<file path="src/rtl/pipe_pkg.sv">
// Shared definitions for the core's inter-stage pipeline registers:
// occupancy state encoding, default per-stage widths and control layouts.
package pipe_pkg;

    // Occupancy state of a pipeline stage register
    typedef enum logic [1:0] {
        EMPTY = 2'd0,
        ONE   = 2'd1,
        TWO   = 2'd2
    } pipe_state_e;

    // ID/EX control: what the execute, memory and writeback stages need
    typedef struct packed {
        logic       reg_write;
        logic       mem_read;
        logic       mem_write;
        logic       branch;
        logic       alu_src;
        logic [2:0] alu_op;
    } id_ex_ctrl_t;

    // EX/MEM control: memory access plus what writeback still needs
    typedef struct packed {
        logic       reg_write;
        logic       mem_read;
        logic       mem_write;
        logic       mem_to_reg;
        logic [2:0] mem_funct3;
        logic       branch_taken;
    } ex_mem_ctrl_t;

    // MEM/WB control: writeback selection only
    typedef struct packed {
        logic       reg_write;
        logic       mem_to_reg;
        logic [1:0] wb_sel;
    } mem_wb_ctrl_t;

    // IF/ID carries {pc, instr}; the only control bit is the predictor's guess
    localparam int unsigned IF_ID_DATA_W  = 64;
    localparam int unsigned IF_ID_CTRL_W  = 1;
    // {pc, rs1_val, rs2_val, imm, rs1, rs2, rd}
    localparam int unsigned ID_EX_DATA_W  = 143;
    localparam int unsigned ID_EX_CTRL_W  = $bits(id_ex_ctrl_t);
    // {alu_result, rs2_val, rd}
    localparam int unsigned EX_MEM_DATA_W = 69;
    localparam int unsigned EX_MEM_CTRL_W = $bits(ex_mem_ctrl_t);
    // {mem_data, alu_result, rd}
    localparam int unsigned MEM_WB_DATA_W = 69;
    localparam int unsigned MEM_WB_CTRL_W = $bits(mem_wb_ctrl_t);

endpackage

</file>
<file path="src/rtl/pipe_slot.sv">
// One pipeline-stage storage slot holding {valid, data, ctrl}.
// Ports: clk, rst_n (async active-low), load (capture load_data/load_ctrl,
// set valid), clear (drop entry; wins over load), valid/data/ctrl outputs.
// ctrl is zeroed whenever the slot is invalid; data may stay stale.
module pipe_slot #(
    parameter int unsigned DATA_W = 64,
    parameter int unsigned CTRL_W = 8
) (
    input  logic              clk,
    input  logic              rst_n,
    input  logic              load,
    input  logic              clear,
    input  logic [DATA_W-1:0] load_data,
    input  logic [CTRL_W-1:0] load_ctrl,
    output logic              valid,
    output logic [DATA_W-1:0] data,
    output logic [CTRL_W-1:0] ctrl
);

    // Valid and ctrl always move together so an empty slot reads as a NOP
    always_ff @(posedge clk or negedge rst_n) begin
        if (!rst_n) begin
            valid <= 1'b0;
            data  <= '0;
            ctrl  <= '0;
        end else if (clear) begin
            valid <= 1'b0;
            ctrl  <= '0;
        end else if (load) begin
            valid <= 1'b1;
            data  <= load_data;
            ctrl  <= load_ctrl;
        end
    end

endmodule

</file>
<file path="src/rtl/pipe_stage_reg.sv">
// Pipeline stage register with a two-entry skid buffer.
// Ports: clk, reset (async active-low), flush (sync kill of held entries),
// in_valid/in_ready/in_data/in_ctrl upstream handshake, out_valid/out_ready/
// out_data/out_ctrl downstream handshake, occupancy (entries held, 0..2).
// in_ready and out_valid decode the state register only, so neither side
// sees a combinational path from the other.
module pipe_stage_reg #(
    parameter int unsigned DATA_W = 64,
    parameter int unsigned CTRL_W = 8
) (
    input  logic              clk,
    input  logic              reset,
    input  logic              flush,
    input  logic              in_valid,
    output logic              in_ready,
    input  logic [DATA_W-1:0] in_data,
    input  logic [CTRL_W-1:0] in_ctrl,
    output logic              out_valid,
    input  logic              out_ready,
    output logic [DATA_W-1:0] out_data,
    output logic [CTRL_W-1:0] out_ctrl,
    output logic [1:0]        occupancy
);
    import pipe_pkg::*;

    pipe_state_e state;
    pipe_state_e state_next;

    logic              main_load;
    logic              main_clear;
    logic              main_from_skid;
    logic              skid_load;
    logic              skid_clear;
    logic              main_valid;
    logic [DATA_W-1:0] main_data;
    logic [CTRL_W-1:0] main_ctrl;
    logic              skid_valid;
    logic [DATA_W-1:0] skid_data;
    logic [CTRL_W-1:0] skid_ctrl;
    logic [DATA_W-1:0] main_load_data;
    logic [CTRL_W-1:0] main_load_ctrl;
    logic              in_fire;
    logic              out_fire;

    // Handshake decode from the state register
    assign in_ready  = (state != TWO);
    assign out_valid = main_valid;
    assign out_data  = main_data;
    assign out_ctrl  = main_ctrl;
    assign in_fire   = in_valid & in_ready;
    assign out_fire  = out_valid & out_ready;

    always_comb begin
        occupancy = 2'd0;
        case (state)
            ONE:     occupancy = 2'd1;
            TWO:     occupancy = 2'd2;
            default: occupancy = 2'd0;
        endcase
    end

    // State register
    always_ff @(posedge clk or negedge reset) begin
        if (!reset) begin
            state <= EMPTY;
        end else begin
            state <= state_next;
        end
    end

    // Next state and slot steering; flush overrides every transition
    always_comb begin
        state_next     = state;
        main_load      = 1'b0;
        main_clear     = 1'b0;
        main_from_skid = 1'b0;
        skid_load      = 1'b0;
        skid_clear     = 1'b0;
        if (flush) begin
            state_next = EMPTY;
            main_clear = 1'b1;
            skid_clear = 1'b1;
        end else begin
            case (state)
                EMPTY: begin
                    if (in_fire) begin
                        main_load  = 1'b1;
                        state_next = ONE;
                    end
                end
                ONE: begin
                    if (in_fire && out_fire) begin
                        main_load = 1'b1;
                    end else if (in_fire) begin
                        skid_load  = 1'b1;
                        state_next = TWO;
                    end else if (out_fire) begin
                        main_clear = 1'b1;
                        state_next = EMPTY;
                    end
                end
                TWO: begin
                    // Skid entry is older than anything upstream; promote it
                    if (out_fire) begin
                        main_load      = 1'b1;
                        main_from_skid = 1'b1;
                        skid_clear     = 1'b1;
                        state_next     = ONE;
                    end
                end
                default: begin
                    state_next = EMPTY;
                    main_clear = 1'b1;
                    skid_clear = 1'b1;
                end
            endcase
        end
    end

    assign main_load_data = main_from_skid ? skid_data : in_data;
    assign main_load_ctrl = main_from_skid ? skid_ctrl : in_ctrl;

    pipe_slot #(
        .DATA_W (DATA_W),
        .CTRL_W (CTRL_W)
    ) u_main (
        .clk       (clk),
        .rst_n     (reset),
        .load      (main_load),
        .clear     (main_clear),
        .load_data (main_load_data),
        .load_ctrl (main_load_ctrl),
        .valid     (main_valid),
        .data      (main_data),
        .ctrl      (main_ctrl)
    );

    pipe_slot #(
        .DATA_W (DATA_W),
        .CTRL_W (CTRL_W)
    ) u_skid (
        .clk       (clk),
        .rst_n     (reset),
        .load      (skid_load),
        .clear     (skid_clear),
        .load_data (in_data),
        .load_ctrl (in_ctrl),
        .valid     (skid_valid),
        .data      (skid_data),
        .ctrl      (skid_ctrl)
    );

    // skid_valid mirrors state == TWO; kept for debug visibility only
    logic unused_ok;
    assign unused_ok = skid_valid;

endmodule

</file>
<file path="config.mk">
export PLATFORM = ihp-sg13g2
export DESIGN_NAME = pipe_stage_reg
export DESIGN_NICKNAME = d
export VERILOG_FILES = /design/src/rtl/pipe_pkg.sv /design/src/rtl/pipe_slot.sv /design/src/rtl/pipe_stage_reg.sv
export SDC_FILE = /design/constraint.sdc
export NUM_CORES = 1
export LEC_CHECK = 0
export ABC_AREA = 1
export BUFFER_PORTS_ARGS = -buffer_cell sg13g2_buf_4
export CORE_ASPECT_RATIO = 1.1
export CORE_MARGIN = 18
export CORE_UTILIZATION = 33
export CTS_CLUSTER_SIZE = 4
export DETAILED_ROUTE_END_ITERATION = 12
export GPL_TIMING_DRIVEN = 0
export PLACE_DENSITY = 0.58
export SETUP_SLACK_MARGIN = 0.4
export SLEW_MARGIN = 30
export SYNTH_ARGS = -nofsm -noshare
export SYNTH_HDL_FRONTEND = slang
export SYNTH_SLANG_ARGS = --single-unit
</file>
<file path="constraint.sdc">
create_clock -name clk -period 1.3 [get_ports clk]
set_input_delay 0.26 -clock clk [delete_from_list [all_inputs] [get_ports clk]]
set_output_delay 0.26 -clock clk [all_outputs]
set_load 0.1 [all_outputs]
</file>
==> results.txt, run 1 <==
IO Pins = 153
critical path's top delay family = buffers and inverters
Tot Pwr = 21800 µW
Pre-antenna DRT Iters = 4
sequential element share of the synthesized area = 54.6%
Tcrit/Tclk final = 99.0%
GP Congestion = 0.517
fmax = 777 MHz
Die Span Y = 246 µm
Setup crit end kind = flip-flop
WL Metal2 = 20400 µm
Worst Tran Pin Value = 0.255 ns
post-layout util = 62.9%
CTS sink cnt = 147
worst setup path start = state[1]
gr usage total = 8.06%
clock slew at reported path FFs = 0.03 ns
Routed Metal4 length = 1070 µm
skew final = 0.00392 ns
Fillers = 1857
final non-filler cell area = 0.0249 mm²
CP arrival = 1.51 ns
grt ovf = 0
antenna cells = 0
I/O Buffers = 152
YS warnings = 1
Synth Cell Area = 0.0132 mm²
CP max FO = 8
status = finished, violations left
Post-Syn Nets = 968
Row Count = 55
cell mode on critical path = buf_16
first-pass GRT wire length = 50900 µm
Synth Instances = 891
slowest stage cell, crit path = dfrbpq_2
clock tree buffer depth = 3
latest clock arrival within the worst-skew pair = 0.37 ns
CP max stage delay = 0.20 ns
placed inst area = 0.0160 mm²
maximum VDD drop = 26300 µV
Hold Buf Count CTS = 0
RSZ-0062 raised after global routing = true
vias per inst = 5.38
Leak = 1.25 µW
CTS Buf Count = 49
initial cell density of the core = 33.4%
worst hold path class = in2reg
flops & latches, synth = 147
Routed wire per std cell = 28.2 µm
DR WL Metal3 = 15700 µm
worst path cell trace = inv_4 -> nand2_2 -> nor3_2 -> buf_2 -> buf_8 -> nand2_2 -> buf_8 -> buf_16 -> buf_16 -> buf_16 -> o21ai_1
H-tree Lvls = 5
share of layout cells above drive strength 1 = 54.2%
setup_tns = 0 ns
worst path bufs/invs = 7
relative slew slack = 89.8%
TritonCTS clock tree = built
Setup Crit Path Kind = reg2reg
final net count = 1383
Area Growth Syn to Fin = 88.4%
largest net degree at the start of global routing = 17
Tmin final = 1.29 ns
Avg Cell Area, Syn = 14.8 µm²
via count = 7081
Pwr Density = 878 mW/mm²
Post-route DRC = 0
Post-Route WL = 37100 µm
vias in the first global route = 7107
post-detailed-route count of antenna-violating nets = 0
Hold Startpoint = in_data[3]
final non-filler cell total = 1317
initial antenna violation count = 0
CP startpoint kind = flip-flop
final setup vio count = 0
Chip Width = 227 µm
Core Footprint = 0.0395 mm²
die area = 0.0557 mm²
clock root buffer = buf_8
max cap viols = 0
failing checks = max-fanout violations
Fin. Hold Viols = 0
Taps Inserted = 0
Worst R2R Start = state[1]
Register Area = 0.00734 mm²
Critical Path RT = 1.53 ns
placed cell count = 1127
initial DRC count = 402
post-synth cell types = 17
max-slew violations = 0
Detail Placement HPWL = 24500 µm
max-fanout violation count = 1
footprint of the multi-input gates = 0.00588 mm²
## cells by family after synthesis
kind of cell / count (synthesis) / share of synthesized area [%]
simple gates: 552 / 32.0
flops: 147 / 54.6
buf+inv: 125 / 8.77
compound gates: 67 / 4.61
## worst paths after layout
path                                    to  slack, ns  cells after the start
max                        u_skid.data[16]       0.01                     11
min                         u_skid.data[3]       0.06                      3
max reg2reg                u_skid.data[16]       0.01                     11
min reg2reg                u_skid.data[45]       0.28                      2
max in group asynchronous   u_main.ctrl[5]       0.48                      5
min in group asynchronous  u_skid.data[22]       0.39                      3
## sequential cells by signal, summed over array words and instances (netlist names)
signal,count
u_skid.data,64
u_main.valid,1
state,2
u_main.ctrl,8
u_skid.ctrl,8
u_main.data,64
## per-layer routing
layer   up-vias  part of all wire [%]  GRT usage, %
Metal5        -                 0.049             0
Metal4        4                   2.9         0.101
Metal3      114                    42          13.2
Metal2     3213                    55          19.6
Metal1     3750                     -             -
## placed cells by master, fill, tap and decap left out, types with 73 or more instances in the layout
master,n
buf_1,128
nand2_2,287
nand2_1,151
dfrbpq_1,73
nand3_1,100
inv_1,78
buf_4,77
dfrbpq_2,74
buf_16,150
buf_8,89
## worst reg2reg max path, stage delays in order, from the launching register on
cell      delay [ns]
dfrbpq_2        0.20
inv_4           0.04
nand2_2         0.06
nor3_2          0.10
buf_2           0.11
buf_8           0.07
nand2_2         0.07
buf_8           0.10
buf_16          0.10
buf_16          0.09
buf_16          0.07
o21ai_1         0.12
## where the power goes
part / internal (µW) / switching [µW]
sequential: 8330 / 816
clock: 3680 / 1720
combinational: 3650 / 3630
total: 15700 / 6160
## cells in the mapped netlist (all sizes together)
cell	number	area, µm²
nand2	438	3190
dfrbpq	147	7200
nand3	100	907
inv	69	386
o21ai	64	581
buf	56	771
nor2	11	90.7
a21oi	3	27.2
nand2b	1	9.07
nor2b	1	9.07
nor3	1	16.3
## metrics by stage
step                      setup slack [ns]  hold WS [ns]
after global placement              -0.291         0.277
after floorplan                     0.0589         0.267
after detailed placement            -0.591         0.281
final                               0.0131        0.0647
after CTS                           0.0812        0.0186
after global routing               -0.0622        0.0374
## layout make-up
class / instances / share of cell area [%]
Clock inverter: 13 / 0.285
Clock buffer: 49 / 6.05
Timing Repair Buffer: 364 / 31.4
Buffer: 56 / 7.54
Multi-Input combinational cell: 619 / 23.6
Inverter: 69 / 1.60
Sequential cell: 147 / 29.5
## repair_timing
| action | CTS | global route |
|---|---|---|
| setup buffers | 39 | 89 |
| pin swaps | 20 | 115 |
| setup endpoints to repair | 273 | 298 |
| resized for setup | 310 | 492 |
Power figures use the tool's default switching activity.
==> run 2: changes to the inputs <==
Settings changed: BUFFER_PORTS_ARGS -buffer_cell sg13g2_buf_4 to -buffer_cell sg13g2_buf_2, CORE_MARGIN 18 to unset.
==> results.txt, run 2 (same netlist as run 1, synthesis figures left out) <==
status = finished, violations left
failing checks = max-fanout violations
final non-filler cell area = 0.0241 mm² (-3.0%)
largest net degree at the start of global routing = 17 (unchanged)
DR WL Metal3 = 16200 µm (+3.2%)
Row Count = 55 (unchanged)
IO Pins = 153 (unchanged)
Setup Crit Path Kind = reg2reg
Die Span Y = 245 µm (-0.41%)
fmax = 826 MHz (+6.3%)
sw frac = 28.2% (about the same)
GP Congestion = 0.512 (-0.89%)
gr usage total = 8.47% (+0.41 points)
Worst R2R End = u_skid.data[52]
Tcrit/Tclk final = 93.1% (-5.9 points)
RSZ-0062 raised after global routing = true
CTS Buf Count = 49 (unchanged)
clock tree buffer depth = 3 (unchanged)
first-pass GRT wire length = 52300 µm (+2.7%)
Pwr Density = 896 mW/mm² (+2.1%)
R2R cell count = 11 (unchanged)
skew final = 0.00503 ns (+0.00111 ns)
placed inst area = 0.0152 mm² (-5.3%)
Pre-antenna DRT Iters = 4 (unchanged)
maximum VDD drop = 10600 µV (-59%)
placed cell count = 1125 (-0.18%)
WL Metal2 = 20600 µm (+1.1%)
worst hold path class = in2reg
Tot Pwr = 21600 µW (-0.92%)
Critical Path RT = 1.53 ns (about the same)
Routed wire per std cell = 28.6 µm (+1.5%)
final net count = 1366 (-1.2%)
Fillers = 1929 (+3.9%)
initial antenna violation count = 0 (unchanged)
CP arrival = 1.45 ns (-0.06 ns)
setup_tns = 0 ns (unchanged)
relative slew slack = 89.4% (-0.38 points)
CP startpoint kind = flip-flop
I/O Buffers = 152 (unchanged)
initial DRC count = 353 (-12%)
Worst Tran Pin Value = 0.265 ns (+0.00943 ns)
clock slew at reported path FFs = 0.03 ns (about the same)
final setup vio count = 0 (unchanged)
antenna cells = 0 (unchanged)
Clock Power Share = 24.9% (+0.2 points)
Pint = 15500 µW (-0.89%)
final non-filler cell total = 1300 (-1.3%)
post-detailed-route count of antenna-violating nets = 0 (unchanged)
latest clock arrival within the worst-skew pair = 0.37 ns (about the same)
hold depth = 3 (unchanged)
Core Footprint = 0.0395 mm² (unchanged)
max-slew violations = 0 (unchanged)
Post-Route WL = 37200 µm (+0.21%)
Area Growth Syn to Fin = 82.8%
Routed Metal4 length = 450 µm (-58%)
CTS sink cnt = 147 (unchanged)
post-layout util = 61.0% (-1.9 points)
Setup crit end kind = flip-flop
Chip Width = 226 µm (-0.44%)
FF-to-FF setup slack = 0.09 ns (+0.08 ns)
most common cell after layout, fill and taps aside = nand2_2
H-tree Lvls = 5 (unchanged)
switching power = 6100 µW (-0.98%)
Hold Path Sink = u_skid.data[63]
Register Area = 0.00734 mm² (unchanged)
most frequent cells in the layout = nand2_2, nand2_1, buf_16, buf_1, nand3_1
TritonCTS clock tree = built
via count = 7069 (-0.17%)
Hold Startpoint = in_data[63]
Leak = 1.28 µW (+2.1%)
Post-route DRC = 0 (unchanged)
Detail Placement HPWL = 25000 µm (+2.0%)
Worst R2R Start = state[0]
clock root buffer = buf_8
Fin. Hold Viols = 0 (unchanged)
sequential share of power = 42.3% (+0.4 points)
share of layout cells above drive strength 1 = 51.2% (-3.1 points)
max cap viols = 0 (unchanged)
die area = 0.0552 mm² (-0.85%)
footprint of the multi-input gates = 0.00573 mm² (-2.5%)
initial cell density of the core = 33.4% (unchanged)
max-fanout violation count = 1 (unchanged)
Tmin final = 1.21 ns (-0.0761 ns)
Gate power share = 32.8% (-0.6 points)
grt ovf = 0 (unchanged)
Taps Inserted = 0 (unchanged)
vias in the first global route = 7230 (+1.7%)
largest registers = u_main.data (64), u_skid.data (64)
vias per inst = 5.44 (+1.1%)
CP max FO = 8 (unchanged)
==> run 2: worst max path at each step <==
stage / startpoint / cells after the start / endpoint / slack, ns
final: state[0] / 11 / u_skid.data[52] / 0.09
after global routing: state[0] / 15 / u_main.valid / 0.02
after CTS: state[1] / 10 / u_skid.data[16] / 0.09
after detailed placement: in_valid / 11 / u_skid.data[6] / -0.65
after global placement: reset / 1 / u_main.data[5] / -1.16
after floorplan: state[0] / 10 / u_main.ctrl[0] / 0.06
==> run 2: layout make-up <==
type,instances,area share (%)
sequential,147,30.4
multi-input combinational,619,23.8
clock inverter,13,0.293
buffer,56,7.27
timing repair buffer,347,30.4
clock buffer,49,6.24
inverter,69,1.65
==> run 2: stage by stage <==
step / setup WS, ns / hold WS, ns
global placement: -1.16 / 0.277
floorplan: 0.0589 / 0.267
global route: 0.0157 / 0.0464
CTS: 0.0923 / 0.0492
finish: 0.0892 / 0.0718
detailed placement: -0.649 / 0.281
==> run 2: critical path: stages (launching register included) <==
cell      delay [ns]
dfrbpq_1        0.18
buf_8           0.08
inv_8           0.03
nor3_2          0.13
buf_8           0.11
nand2_2         0.06
buf_4           0.09
buf_8           0.07
buf_16          0.08
buf_16          0.07
buf_16          0.07
o21ai_1         0.09
==> run 2: what timing repair did <==
item,CTS,global route
setup buffers,50,62
gates resized for setup,402,404
pin swaps,28,93
setup endpoints to repair,222,247
gates cloned,0,0
hold buffers,0,0
==> run 2: layer usage <==
metal | vias up | GRT usage (%) | share of wire (%)
Metal3 | 97 | 13.7 | 43
Metal4 | 0 | 0 | 1.2
Metal5 | - | 0 | 0
Metal1 | 3716 | - | -
Metal2 | 3256 | 21.0 | 55
==> run 2: power groups by stage <==
stage / logic [µW] / clock network, µW / registers [µW]
after floorplan: 1080 / 0 / 10700
after global placement: 4140 / 0 / 8710
after detailed placement: 4250 / 0 / 8710
after CTS: 5310 / 5420 / 8790
after global routing: 7410 / 5650 / 9240
final: 7100 / 5380 / 9140
==> run 3: changes to the inputs <==
Settings changed: ABC_AREA 1 to unset.
==> results.txt, run 3 <==
maximum VDD drop = 12500 µV (+18%)
Post-Route WL = 28700 µm (-23%)
worst path cell trace = buf_8 -> buf_16 -> nand3_1 -> a21o_1 -> a21oi_2 -> buf_8 -> buf_16 -> buf_16 -> buf_1 -> mux2_1
final non-filler cell total = 816 (-37%)
Core Footprint = 0.0368 mm² (-6.8%)
Setup crit end kind = flip-flop
via count = 4722 (-33%)
first-pass GRT wire length = 41400 µm (-21%)
Tmin final = 1.28 ns (+0.0696 ns)
Worst Tran Pin Value = 0.262 ns (-0.00282 ns)
initial antenna violation count = 0 (unchanged)
max-fanout violation count = 1 (unchanged)
critical path's top delay family = buffers and inverters
largest registers = u_main.data (64), u_skid.data (64)
Post-route DRC = 0 (unchanged)
Detail Placement HPWL = 19500 µm (-22%)
clock root buffer = buf_8
Tcrit/Tclk final = 98.5% (+5.4 points)
placed cell count = 660 (-41%)
CP max FO = 7 (-1)
I/O Buffers = 150 (-1.3%)
vias per inst = 5.79 (+6.4%)
Setup Crit Path Kind = reg2reg
initial cell density of the core = 33.4% (+0.041 points)
post-layout util = 56.5% (-4.5 points)
die area = 0.0521 mm² (-5.7%)
Register Area = 0.00733 mm² (about the same)
Pwr Density = 935 mW/mm² (+4.3%)
gr usage total = 7.22% (-1.2 points)
flops & latches, synth = 147 (unchanged)
failing checks = max-fanout violations
latest clock arrival within the worst-skew pair = 0.37 ns (about the same)
share of layout cells above drive strength 1 = 44.9% (-6.3 points)
clock tree buffer depth = 3 (unchanged)
CP startpoint kind = flip-flop
RSZ-0062 raised after global routing = true
CP max stage delay = 0.19 ns (about the same)
Fin. Hold Viols = 0 (unchanged)
post-synth cell types = 23 (+6)
Routed wire per std cell = 35.1 µm (+23%)
relative slew slack = 89.6% (+0.11 points)
top cells by area, synth = dfrbpq_1, mux2_1, buf_8
Fillers = 1774 (-8.0%)
DP Worst Slack = -0.932 ns (-0.283 ns)
Avg Cell Area, Syn = 27.0 µm² (+82%)
Die Span Y = 238 µm (-2.9%)
worst hold path class = in2reg
TritonCTS clock tree = built
clock slew at reported path FFs = 0.03 ns (about the same)
Synth top area share = 58.5% (+3.9 points)
status = finished, violations left
IO Pins = 153 (unchanged)
Taps Inserted = 0 (unchanged)
commonest cells in the netlist = mux2_1, dfrbpq_1, inv_1, buf_8
slowest stage cell, crit path = dfrbpq_1
skew final = 0.00571 ns (+0.000676 ns)
Tot Pwr = 19500 µW (-10%)
footprint of the multi-input gates = 0.00426 mm² (-26%)
max-slew violations = 0 (unchanged)
final setup vio count = 0 (unchanged)
Chip Width = 219 µm (-2.9%)
initial DRC count = 170 (-52%)
most common cell after layout, fill and taps aside = mux2_1
most common cell in the netlist = mux2_1
largest net degree at the start of global routing = 17 (unchanged)
max cap viols = 0 (unchanged)
Row Count = 53 (-3.6%)
CP arrival = 1.53 ns (+0.08 ns)
vias in the first global route = 5253 (-27%)
final net count = 882 (-35%)
Pre-antenna DRT Iters = 4 (unchanged)
Synth Instances = 456 (-49%)
Leak = 1.30 µW (+1.4%)
setup ws final = 0.0196 ns (-0.0696 ns)
Yosys top cell by area = dfrbpq_1
GP Congestion = 0.517 (+0.96%)
YS warnings = 1 (unchanged)
fmax = 781 MHz (-5.4%)
CTS sink cnt = 147 (unchanged)
H-tree Lvls = 5 (unchanged)
Synth Cell Area = 0.0123 mm² (-6.7%)
grt ovf = 0 (unchanged)
CTS Buf Count = 49 (unchanged)
post-detailed-route count of antenna-violating nets = 0 (unchanged)
Post-Syn Nets = 533 (-45%)
Area Growth Syn to Fin = 69.1%
most frequently used flop master after synthesis = dfrbpq_1
sequential element share of the synthesized area = 58.5% (+3.9 points)
most frequent cells in the layout = mux2_1, buf_16, buf_1, buf_2, dfrbpq_1
antenna cells = 0 (unchanged)
cell mode on critical path = buf_16
Critical Path RT = 1.55 ns (+0.02 ns)
worst path bufs/invs = 6 (-2)
[run 3: where the power goes]
part           total [µW]  switching [µW]  internal, µW
Clock                5320            1640          3680
Sequential           8540             669          7870
Combinational        5610            2570          3040
Total               19500            4880         14600
[run 3: final cells by class]
type | count | area share, %
sequential | 147 | 35.2
timing repair buffer | 298 | 30.9
multi-input combinational | 259 | 20.5
clock buffer | 49 | 7.22
buffer | 31 | 5.29
inverter | 19 | 0.558
clock inverter | 13 | 0.340
[run 3: timing repair]
| item | 4_1_cts | 5_1_grt |
|---|---|---|
| hold buffers | 0 | 0 |
| setup endpoints to repair | 245 | 241 |
| resized for setup | 387 | 53 |
| pin swaps | 6 | 2 |
| hold endpoints to repair | 0 | 0 |
| setup buffers | 66 | 28 |
[run 3: metal layers]
metal | GRT usage, % | wire (µm) | vias to the layer above
Metal1 | - | - | 2450
Metal2 | 19.0 | 16400 | 2249
Metal3 | 10.8 | 12100 | 23
Metal4 | 0.00859 | 157 | 0
Metal5 | 0 | 0 | -
[run 3: cell families (layout without fill, tap and decap cells)]
logic type / Yosys count / in the layout / synth area share (%)
multiplexers: 200 / 200 / 29.5
AND/OR/NAND/NOR: 26 / 26 / 1.95
buffers and inverters: 50 / 410 / 7.27
AO/OA/AOI/OAI: 33 / 33 / 2.82
flip-flops: 147 / 147 / 58.5
[run 3: metrics by stage]
stage | TNS, ns | hold WS, ns | instance area [µm²]
4_1_cts | 0 | 0.0342 | 19800
2_1_floorplan | -3.48 | 0.276 | 12500
3_3_place_gp | -142.51 | 0.287 | 13900
6_report | 0 | 0.0617 | 20800
5_1_grt | -2.72 | 0.0282 | 20800
3_5_place_dp | -114.26 | 0.290 | 14300
[run 3: worst register-to-register path, stage by stage (launching register included)]
cell	delay, ns
dfrbpq_1	0.19
buf_8	0.08
buf_16	0.06
nand3_1	0.09
a21o_1	0.14
a21oi_2	0.08
buf_8	0.10
buf_16	0.09
buf_16	0.09
buf_1	0.08
mux2_1	0.16
[run 3: worst paths after layout]
check                          startpoint              end  slack (ns)  cells after the start
setup reg to reg                 state[1]  u_main.data[56]        0.02                     10
hold reg to reg            u_skid.ctrl[1]   u_skid.ctrl[1]        0.30                      2
hold / removal                 in_ctrl[5]   u_skid.ctrl[5]        0.06                      3
min in group asynchronous           reset  u_skid.data[29]        0.28                      2
max in group asynchronous           reset   u_main.data[6]        0.49                      5
setup / recovery                 state[1]  u_main.data[56]        0.02                     10
